[src/rtl/usb_tx.sv]
// usb_tx: host-bound half of the FT245-style USB FIFO link.
// Bytes from internal logic are buffered in a small FIFO and written to the
// USB chip with timed WR strobes; a flush request queues one SI# pulse that
// is issued once every byte queued ahead of it has been written.
// Handshake: a byte transfers on a rising clk edge where tx_valid && tx_ready;
// tx_ready depends only on FIFO occupancy, never on tx_valid.
module usb_tx #(
  parameter int FIFO_DEPTH  = 16,
  parameter int WR_HIGH_CYC = 5,
  parameter int HOLD_CYC    = 1,
  parameter int RECOVER_CYC = 8,
  parameter int SI_CYC      = 5
) (
  input  logic                         clk,
  input  logic                         rst,
  input  logic [7:0]                   tx_data,
  input  logic                         tx_valid,
  output logic                         tx_ready,
  input  logic                         flush,
  input  logic                         txe,
  output logic                         wr,
  output logic                         si,
  output logic [7:0]                   d_out,
  output logic                         d_oe,
  output logic                         busy,
  output logic [$clog2(FIFO_DEPTH):0]  level
);

  localparam int AW = $clog2(FIFO_DEPTH);
  localparam int LW = AW + 1;
  localparam int CW = 16;

  localparam logic [CW-1:0] WR_LAST  = CW'(WR_HIGH_CYC - 1);
  localparam logic [CW-1:0] HOLD_LAST = CW'(HOLD_CYC - 1);
  localparam logic [CW-1:0] REC_LAST = CW'(RECOVER_CYC - 1);
  localparam logic [CW-1:0] SI_LAST  = CW'(SI_CYC - 1);

  typedef enum logic [2:0] {
    IDLE    = 3'd0,
    WR_HI   = 3'd1,
    HOLD    = 3'd2,
    SI_LO   = 3'd3,
    RECOVER = 3'd4
  } state_t;

  state_t          state;
  logic [CW-1:0]   cnt;
  logic            si_pending;
  logic            txe_m;
  logic            txe_s;
  logic [7:0]      mem [FIFO_DEPTH];
  logic [AW-1:0]   wr_ptr;
  logic [AW-1:0]   rd_ptr;
  logic            push;
  logic            pop;

  assign tx_ready = (level != LW'(FIFO_DEPTH));
  assign push     = tx_valid && tx_ready;
  // The head byte leaves the FIFO on the same edge the FSM starts a strobe.
  assign pop      = (state == IDLE) && (level != '0) && !txe_s;
  assign busy     = (level != '0) || si_pending || (state != IDLE);

  // Two-flop synchronizer for the asynchronous TXE#; resets to "chip full".
  always_ff @(posedge clk) begin
    if (rst) begin
      txe_m <= 1'b1;
      txe_s <= 1'b1;
    end else begin
      txe_m <= txe;
      txe_s <= txe_m;
    end
  end

  // FIFO storage; contents need no reset because level gates every read.
  always_ff @(posedge clk) begin
    if (push) begin
      mem[wr_ptr] <= tx_data;
    end
  end

  // FIFO pointers and occupancy; pointers wrap naturally at FIFO_DEPTH.
  always_ff @(posedge clk) begin
    if (rst) begin
      wr_ptr <= '0;
      rd_ptr <= '0;
      level  <= '0;
    end else begin
      if (push) wr_ptr <= wr_ptr + 1'b1;
      if (pop)  rd_ptr <= rd_ptr + 1'b1;
      case ({push, pop})
        2'b10:   level <= level + LW'(1);
        2'b01:   level <= level - LW'(1);
        default: level <= level;
      endcase
    end
  end

  // Strobe sequencer: outputs are registered and take their per-state value
  // on the edge that enters the state. A flush arriving on the SI exit edge
  // is absorbed by the pulse already in progress.
  always_ff @(posedge clk) begin
    if (rst) begin
      state      <= IDLE;
      cnt        <= '0;
      wr         <= 1'b0;
      si         <= 1'b1;
      d_oe       <= 1'b0;
      d_out      <= 8'h00;
      si_pending <= 1'b0;
    end else begin
      if (flush) si_pending <= 1'b1;
      case (state)
        IDLE: begin
          cnt <= '0;
          if (pop) begin
            d_out <= mem[rd_ptr];
            d_oe  <= 1'b1;
            wr    <= 1'b1;
            state <= WR_HI;
          end else if (si_pending && (level == '0) && !txe_s) begin
            si    <= 1'b0;
            state <= SI_LO;
          end
        end
        WR_HI: begin
          if (cnt == WR_LAST) begin
            wr    <= 1'b0;
            cnt   <= '0;
            state <= HOLD;
          end else begin
            cnt <= cnt + 1'b1;
          end
        end
        HOLD: begin
          if (cnt == HOLD_LAST) begin
            d_oe  <= 1'b0;
            cnt   <= '0;
            state <= RECOVER;
          end else begin
            cnt <= cnt + 1'b1;
          end
        end
        SI_LO: begin
          if (cnt == SI_LAST) begin
            si         <= 1'b1;
            si_pending <= 1'b0;
            cnt        <= '0;
            state      <= RECOVER;
          end else begin
            cnt <= cnt + 1'b1;
          end
        end
        RECOVER: begin
          if (cnt == REC_LAST) begin
            cnt   <= '0;
            state <= IDLE;
          end else begin
            cnt <= cnt + 1'b1;
          end
        end
        default: begin
          cnt   <= '0;
          state <= IDLE;
        end
      endcase
    end
  end

endmodule

[config.mk]
export PLATFORM = ihp-sg13g2
export DESIGN_NAME = usb_tx
export DESIGN_NICKNAME = d
export VERILOG_FILES = /design/src/rtl/usb_tx.sv
export SDC_FILE = /design/constraint.sdc
export NUM_CORES = 1
export LEC_CHECK = 0
export BUFFER_PORTS_ARGS = -buffer_cell sg13g2_buf_2
export CORE_MARGIN = 24
export CORE_UTILIZATION = 45
export CTS_CLUSTER_SIZE = 4
export DETAILED_ROUTE_END_ITERATION = 10
export PLACE_DENSITY = 0.6
export SYNTH_ARGS = -nofsm -noshare
export SYNTH_HDL_FRONTEND = slang
export SYNTH_SLANG_ARGS = --single-unit
[constraint.sdc]
create_clock -name clk -period 3 [get_ports clk]
set_input_delay 0.9 -clock clk [delete_from_list [all_inputs] [get_ports clk]]
set_output_delay 0.9 -clock clk [all_outputs]
set_load 0.05 [all_outputs]
# == Word-level counts from Yosys, hierarchy flattened ==
# Memory sizes are Yosys's and may differ from the RTL's. A register that Yosys moved wholly into a read port is not among the register bits.
# Cells that the tools add are included.
# classes
n_addsub,5
n_eq_ne,17
n_mux,26
n_reduce_logical,23
# ops
op,n
$mux W16,3
$pmux W16 S3,1
$eq A16 B3 Y1 const B,2
$mux W3,6
$add A16 B1 Y16 const B,1
$logic_not A16 Y1,1
$pmux W3 S5,1
$ne A2 B2 Y1 const B,6
$mux W1,11
$pmux W5 S2,1
$add A4 B1 Y4 const B,2
$reduce_bool A2 Y1,4
$eq A3 B2 Y1 const B,2
$pmux W1 S2,3
$reduce_and A3 Y1,2
$add A5 B1 Y5 const B,1
$logic_and A1 B1 Y1,5
$logic_not A5 Y1,1
$ne A5 B5 Y1 const B,1
$reduce_and A5 Y1,1
$reduce_bool A5 Y1,1
$sub A5 B1 Y5 const B,1
$reduce_and A4 Y1,1
$eq A3 B1 Y1 const B,1
other kinds (11),12
# word_totals
reg_bits,38
ramBits,128
inputBits,13
out_inout_bits,18
word_cells,83
n_memories,1
# memory_table
name,depth,word_bits,rd,rd_clocked_by_memory_dff,write_ports,line_no,source
mem,16,8,1,1,1,51,logic [7:0] mem [FIFO_DEPTH];

# == Depth between registers and ports, before layout ==
# Gate-level depths: netlist of run 1.
# logic_depth
depth_word,6
ltp_mapped,8
depth_no_buf,5

# == Least setup slack after synthesis of run 1 ==
# OpenSTA, ideal clock, no wires.
# synth_timing
path_type,reg-to-output
from,register level[0]
to,output busy
arrival_ns,1.091
required_ns,2.100
path_slack_ns,1.009
stages_incl_launch_ff,6
n_path_buf,2
cell_sequence,dfrbpq_1 > buf_8 > or4_1 > buf_4 > nor3_1 > nand2_1
# synth_via
elab_chain_len,3
# synth_rtl
item,line_no,source
start: declaration,26,output logic [$clog2(FIFO_DEPTH):0] level
start signal: assignment,91,2'b10: level <= level + LW'(1);
start signal: assignment,92,2'b01: level <= level - LW'(1);
start signal: assignment,93,default: level <= level;
$reduce_bool A5 Y1,61,assign busy = (level != '0) || si_pending || (state != IDLE);
$logic_or A1 B1 Y1 (2 in a row),61,
end: declaration,25,"output logic busy,"
# Every way passes these cells.

# == Worst setup path after layout of run 1 ==
# layout_timing
from,register level[1]
to,output busy
# Same word-level chain as after synthesis.

==> results of run 1 <==
-- kinds of logic (layout without fill, tap and decap cells) --
| family | Yosys count | count (layout) |
|---|---|---|
| mux | 165 | 165 |
| compound gates | 55 | 55 |
| simple gates | 147 | 147 |
| flops | 174 | 174 |
| buf+inv | 75 | 145 |
| xor+xnor | 24 | 24 |
| other cells | 1 | 174 |
-- synth_stat cells, drive strengths merged --
cell	number
a21oi	27
xnor2	10
nand3b	2
or4	2
a22oi	16
nor4	10
a21o	2
nand3	13
nand2	21
nor2b	16
dfrbpq	174
nor2	48
and2	5
mux4	32
o21ai	10
tiehi	1
nand4	6
buf	68
xor2	14
inv	7
or2	5
and3	4
mux2	133
nand2b	1
and4	3
nor3	11
-- area by class of cell --
class / instances / area, sq um
Tie cell: 174 / 1260
Fill cell: 1694 / 14700
Multi-Input combinational cell: 391 / 5860
Clock buffer: 49 / 1500
Clock inverter: 14 / 76.2
Inverter: 7 / 38.1
Sequential cell: 174 / 8520
Timing Repair Buffer: 75 / 601
-- state kept, by name (all words and copies together), names as in the netlist, 3 cells and up --
| name | count |
|---|---|
| d_out | 8 |
| rd_ptr | 4 |
| cnt | 16 |
| level | 5 |
| state | 3 |
| mem | 128 |
| wr_ptr | 4 |
-- final timing paths --
path / startpoint / to / cells past startpoint
hold reg to reg: txe_m$_SDFF_PP1_ / txe_s$_SDFF_PP1_ / 1
hold / removal: txe_m$_SDFF_PP1_ / txe_s$_SDFF_PP1_ / 1
setup reg to reg: level[0]$_SDFFE_PP0P_ / mem[15][6]$_DFFE_PP_ / 6
setup / recovery: level[1]$_SDFFE_PP0P_ / busy / 4
-- power by group --
part	switching, mW	total [mW]	internal, mW
registers	0.0875	3.54	3.45
clock network	0.748	2.34	1.60
logic	0.274	0.564	0.289
total	1.11	6.45	5.33
-- routing by layer --
metal   vias to the layer above  track usage  share of wire  wire, um
Metal1                     2754            -              -         -
Metal2                     2350        0.154           0.53     13400
Metal3                       67        0.104           0.45     11400
Metal4                        0            0          0.012       307
Metal5                        -            0              0         0
-- worst register-to-register path: stages (launching register included) --
cell      delay (ns)
dfrbpq_1        0.18
buf_1           0.17
nor4_2          0.11
a21oi_2         0.20
nand3_1         0.23
nor2_1          0.49
mux2_1          0.27
==> flow_summary.ini, run 1 <==
[status]
outcome = complete, but fails checks
failed_checks = max-fanout violations

[logic_synthesis]
ys_warn_count = 1
synth_compound_area_frac = 0.0359
synth_top_cell_by_area = dfrbpq_1
synthCells = 641
ys_types = 33
synth-simple-area-share = 0.0871
synth_seq_area_share = 0.561
synthMuxAreaShare = 0.240
synth.area.top_cells = dfrbpq_1, mux2_1, mux4_1
synth_comb_area_leader = multiplexers
synthXorXnorAreaFrac = 0.0229
ys_ff_latch = 174
synth_top_area_frac = 0.561
syn_area_sq_um = 15200
synth_area_per_cell_sq_um = 23.7

[sta]
hold_slack_ns = 0.283
worst_slack_ns = 0.818
setup_violations = 0
drv_fanout = 1
timing.final.crit_share = 0.727
hold_viol_final = 0
slew_viol_final = 0
skew_ns = 0.00632
timing.fmax_mhz = 458
fin_crit_ns = 2.18
rsz0062_at_grt = no
slew-limit-headroom = 0.778
setup_tns_ns = 0
tightest_slew_ns = 0.557

[die]
die_area_sq_um = 53700
start_util = 0.466
tapCellCount = 0
die_y_um = 232
ios = 31
die_w_um = 232
core_sq_um = 32600
core.rowCount = 47

[drt]
routed_via_density = 5.85
antenna_left = 0
wl_um = 25200
first_iter_violations = 205
dr.pass1.iters = 4
drc = 0
dr_total_vias = 5171
routedWlPerCell_um = 28.5

[hold_path]
hold_path.class = register to register

[critical_path]
cp_slowest_cell = or4_1
max_stage_delay_ns = 0.30
r2r_slack_ns = 1.23
critPathBufInv = 1
crit_path_max_fanout = 8
worstSetupPathType = register to primary output
crit_family = simple AND/OR/NAND/NOR gates
worstSetupStartpointType = register
cp.required_ns = 2.10
crit_path_end_kind = primary output
crit_chain = or4_1 > nor3_1 > nand2_1 > buf_2
crit_arrival_ns = 1.28

[cells_and_area]
num_antenna_cells = 0
syn_to_final_growth_pct = 17.6
layout.nets = 885
utilization = 0.548
layout-drive-gt1-share = 0.104
most-common-layout-cells = dfrbpq_1, tiehi, mux2_1
instances_no_fill = 884
design_area_sq_um = 17900

[cts]
cts_buffers = 49
cts_tree = built
cts_setup_buffers = 0
cts_root_buffer = buf_8
post_cts_resized = 0
clk_pin_slew_worst_paths_ns = 0.03
cts_max_level = 5
clk_latency_ns = 0.37
cts.path.max_buffers = 3
cts.sinks = 174
holdBufCountCts = 0

[global_route]
grt_pass1_vias = 5623
grt_pass1_wl_um = 39300
gr-usage-all-layers = 0.0633
grt_max_degree = 17
grt_overflow = 0
antenna_found_initial = 0

[power_and_ir_drop]
power_leakage_nw = 1030
ir_drop_mv = 2.76
power.density_nw_per_um2 = 361
p_total_mw = 6.45

[placement]
gp_congestion = 0.494
dp.final_hpwl_um = 18200
dp.cells = 821
place_area_sq_um = 16300
place_ws_ns = 0.681
io_buffers = 30

[flow_run]
drv_cap = 0
Note: power is estimated with default switching activity, not from simulation.
==> inputs of run 2 (changes only) <==
PLACE_DENSITY = 0.63   (was 0.6)
clock period = 1.8 ns   (was 3 ns; I/O delays follow)
==> flow_summary.ini, run 2 (synthesis gave the netlist of run 1 again) <==
[status]
outcome = complete, but fails checks
failed_checks = max-fanout violations

[sta]
hold_viol_final = 0
drv_fanout = 1
slew-limit-headroom = 0.844
slew_viol_final = 0
fin_crit_ns = 1.70
rsz0062_at_grt = no
skew_ns = 0.0135
timing.final.crit_share = 0.942
timing.fmax_mhz = 590
setup_tns_ns = 0
setup_violations = 0
tightest_slew_ns = 0.391

[drt]
routedWlPerCell_um = 27.3
routed_via_density = 5.71
dr.pass1.iters = 4
dr_total_vias = 5170
antenna_left = 0
wl_um = 24700
drc = 0
first_iter_violations = 206

[global_route]
grt_overflow = 0
gr-usage-all-layers = 0.0624
antenna_found_initial = 0
grt_max_degree = 17
grt_pass1_vias = 5745
grt_pass1_wl_um = 39000

[cells_and_area]
top_register = mem
final_common_cell = tiehi
largest_reg_flops = 128
layout.nets = 907
layout-drive-gt1-share = 0.128
register_area_sq_um = 8530
instances_no_fill = 906
fillers = 1704
utilization = 0.556
most-common-layout-cells = tiehi, dfrbpq_1, mux2_1
syn_to_final_growth_pct = 19.2
num_antenna_cells = 0
reg_top3 = mem (128), cnt (16), d_out (8)
multi_input_area_sq_um = 5870

[cts]
clk_pin_slew_worst_paths_ns = 0.03
cts_buffers = 49
cts_tree = built
clk_latency_ns = 0.38
cts_root_buffer = buf_8
cts_max_level = 5
cts.sinks = 174
cts.path.max_buffers = 3

[power_and_ir_drop]
power_leakage_nw = 1010
power.density_nw_per_um2 = 596
ir_drop_mv = 6.39
p_total_mw = 10.8

[critical_path]
crit_chain = or4_1 > nor3_2 > nand2_1 > buf_4
crit_family = simple AND/OR/NAND/NOR gates
crit_arrival_ns = 1.16
critPathBufInv = 1
max_stage_delay_ns = 0.26
crit_path_end_kind = primary output
crit_path_max_fanout = 8
worstSetupPathType = register to primary output
cp.required_ns = 1.26
worstSetupStartpointType = register
cp_slowest_cell = or4_1

[placement]
dp.cells = 841
gp_congestion = 0.503
io_buffers = 30
dp.final_hpwl_um = 18200

[die]
tapCellCount = 0
core_sq_um = 32600
die_w_um = 232
ios = 31
core.rowCount = 47
die_y_um = 232
start_util = 0.466
die_area_sq_um = 53700

[hold_path]
hold_path.class = register to register

[flow_run]
drv_cap = 0
-- run 2: stage by stage --
step                      setup WS (ns)  hold slack (ns)  cell area [sq um]
after detailed placement          0.226            0.274              16500
after global routing            0.00831            0.289              18100
after CTS                        0.0182            0.281              18100
final                             0.105            0.281              18100
after floorplan                   0.169            0.266              16400
after global placement            0.234            0.275              16500
-- run 2: area by class of cell --
type | instances | area share
flip-flops and latches | 174 | 0.471
multi-input cells | 391 | 0.324
clock buffers | 49 | 0.0830
tie cells | 174 | 0.0697
repair buffers | 97 | 0.0460
clock inverters | 14 | 0.00421
inverters | 7 | 0.00210
-- run 2: path summary, 6_finish.rpt --
path         slack, ns                  start  cells after the start                  end
max reg2reg       0.18  level[1]$_SDFFE_PP0P_                      7  mem[0][6]$_DFFE_PP_
min reg2reg       0.28       txe_m$_SDFF_PP1_                      1     txe_s$_SDFF_PP1_
max               0.10  level[1]$_SDFFE_PP0P_                      4                 busy
min               0.28       txe_m$_SDFF_PP1_                      1     txe_s$_SDFF_PP1_
-- run 2: timing repair --
action | CTS | global route
pin swaps | 0 | 2
setup endpoints to repair | 1 | 2
hold endpoints to repair | 0 | 0
hold buffers | 0 | 0
gates resized for setup | 4 | 1
setup buffers | 0 | 3
-- run 2: report_power, final --
part           total [mW]  switching, mW  internal (mW)
Combinational       0.960          0.464          0.496
Sequential           5.90          0.148           5.75
Clock                3.93           1.27           2.66
-- run 2: worst reg2reg max path, stage delays in order, from the launching register on --
cell and delay (ns):
dfrbpq_2 0.22, or4_1 0.26, buf_1 0.09, o21ai_1 0.31, nor3_2 0.16, nand2_1 0.08, buf_2 0.19, mux2_1 0.20
-- run 2: layer usage --
metal,routed length [um],part of all wire,GRT usage,vias up
Metal3,12200,0.49,0.111,32
Metal5,0,0,0,-
Metal1,-,-,-,2791
Metal2,12300,0.50,0.141,2347
Metal4,183,0.0074,0,0
==> inputs of run 3 (changes only) <==
ABC_AREA = 1   (was not set)
RECOVER_POWER = 25   (was not set)
==> flow_summary.ini, run 3 <==
[drt]
wl_metal3_um = 13100
dr_total_vias = 6894
dr.pass1.iters = 4
routed_via_density = 5.62
antenna_left = 0
metal2Wirelength_um = 14400
routedWlPerCell_um = 23.2
wl_um = 28400
first_iter_violations = 318
drc = 0
wl_metal4_um = 976

[critical_path]
crit_arrival_ns = 1.11
worstSetupPathType = register to primary output
worstSetupStartpointType = register
cp.required_ns = 1.26
crit_path_max_fanout = 4
crit_path_end_kind = primary output

[placement]
dp.cells = 1162
place_area_sq_um = 16600
gp_congestion = 0.494
place_ws_ns = 0.134
io_buffers = 30
dp.final_hpwl_um = 21200

[cells_and_area]
instances_no_fill = 1226
utilization = 0.567
layout.nets = 1226
layout-drive-gt1-share = 0.0750
reg_top3 = mem (128), cnt (16), d_out (8)
largest_reg_flops = 128
design_area_sq_um = 18200
num_antenna_cells = 0
most-common-layout-cells = tiehi, nand2_1, dfrbpq_1
top_register = mem
final_common_cell = tiehi
syn_to_final_growth_pct = 23.3

[die]
core_sq_um = 32100
die_w_um = 229
start_util = 0.460
die_area_sq_um = 52400
core.rowCount = 47
tapCellCount = 0
die_y_um = 229
ios = 31

[power_and_ir_drop]
power_leakage_nw = 958
ir_drop_mv = 21.9
p_total_mw = 10.6
power.density_nw_per_um2 = 583

[cts]
clk_latency_ns = 0.38
clk_pin_slew_worst_paths_ns = 0.03
cts_buffers = 49
cts_tree = built
cts.path.max_buffers = 3
holdBufCountCts = 0
cts_root_buffer = buf_8
cts.sinks = 174
cts_max_level = 5

[logic_synthesis]
ys_top_cells_by_count = dfrbpq_1, nand2_1, o21ai_1
synth.area.top_cells = dfrbpq_1, o21ai_1, nand2_1
synth_seq_area_share = 0.579
syn_area_sq_um = 14700
synth_top_area_frac = 0.579
ys_warn_count = 1
post-synth-top-count-cell = dfrbpq_1
synth-main-ff-cell = dfrbpq_1
synth_top_cell_by_area = dfrbpq_1
synth_area_per_cell_sq_um = 16.1
synthCells = 918
ys_ff_latch = 174
ys_types = 26

[sta]
timing.fmax_mhz = 608
tightest_slew_ns = 0.323
hold_slack_ns = 0.270
timing.final.crit_share = 0.914
hold_viol_final = 0
setup_tns_ns = 0
fin_crit_ns = 1.65
rsz0062_at_grt = no
setup_violations = 0
slew_viol_final = 0
skew_ns = 0.0128
worst_slack_ns = 0.154
slew-limit-headroom = 0.871
drv_fanout = 1

[global_route]
gr-usage-all-layers = 0.0730
grt_max_degree = 17
grt_pass1_wl_um = 44200
antenna_found_initial = 0
grt_pass1_vias = 6891
grt_overflow = 0

[status]
outcome = complete, but fails checks
failed_checks = max-fanout violations

[hold_path]
hold_path.class = register to register

[flow_run]
drv_cap = 0
==> run 3: changes by cell type after synthesis, sizes merged, moves of 12 or more <==
cell	delta
a21oi	+36
a221oi	+14
buf	-15
inv	+49
mux2	-133
mux4	-32
nand2	+155
nand2b	+32
nand3	+28
nor2	+27
nor3	+20
o21ai	+150
xor2	-12
==> run 3: layout make-up <==
class / instances / area [sq um]
Tie cell: 174 / 1260
Inverter: 56 / 305
Fill cell: 1770 / 13900
Multi-Input combinational cell: 634 / 5500
Clock inverter: 14 / 76.2
Clock buffer: 50 / 1510
Sequential cell: 174 / 8530
Timing Repair Buffer: 124 / 985
==> run 3: power by group <==
group / internal (mW) / total, mW / switching [mW]
registers: 5.62 / 5.75 / 0.127
clock network: 2.67 / 3.94 / 1.27
logic: 0.311 / 0.903 / 0.592
total: 8.60 / 10.6 / 1.99
==> run 3: critical path, cell delays in order, from the launching register on <==
cell and delay, ns:
dfrbpq_1 0.21, nor2_2 0.08, nand3_1 0.11, nor4_1 0.15
inv_1 0.07, buf_4 0.11
==> run 3: timing repair <==
item | 4_1_cts | 5_1_grt
setup endpoints to repair | 1 | 1
pin swaps | 0 | 3
endpoints found under the hold margin | 0 | 0
gates resized for setup | 1 | 2
setup buffers | 0 | 0
==> run 3: final timing paths <==
check,end,depth (start not counted),from,slack (ns)
hold reg to reg,txe_s$_SDFF_PP1_,1,txe_m$_SDFF_PP1_,0.27
hold / removal,txe_s$_SDFF_PP1_,1,txe_m$_SDFF_PP1_,0.27
setup reg to reg,cnt[15]$_SDFF_PP0_,9,cnt[0]$_SDFF_PP0_,0.21
setup / recovery,busy,5,level[3]$_SDFFE_PP0P_,0.15
==> run 3: cell families (layout without fill, tap and decap cells) <==
kind of cell / Yosys count / after routing / share of synthesized area
AOI/OAI and AO/OA: 247 / 247 / 0.159
other: 1 / 174 / 0.000493
and+or+nand+nor: 382 / 382 / 0.210
xor gates and xnor gates: 5 / 5 / 0.00493
DFF: 174 / 174 / 0.579
buffers and inverters: 109 / 244 / 0.0479
==> run 3: layer usage <==
| metal | global-route usage | share of wire | vias up |
|---|---|---|---|
| Metal5 | 0 | 0 | - |
| Metal4 | 0.00135 | 0.034 | 0 |
| Metal3 | 0.122 | 0.46 | 155 |
| Metal2 | 0.174 | 0.51 | 3076 |
| Metal1 | - | - | 3663 |
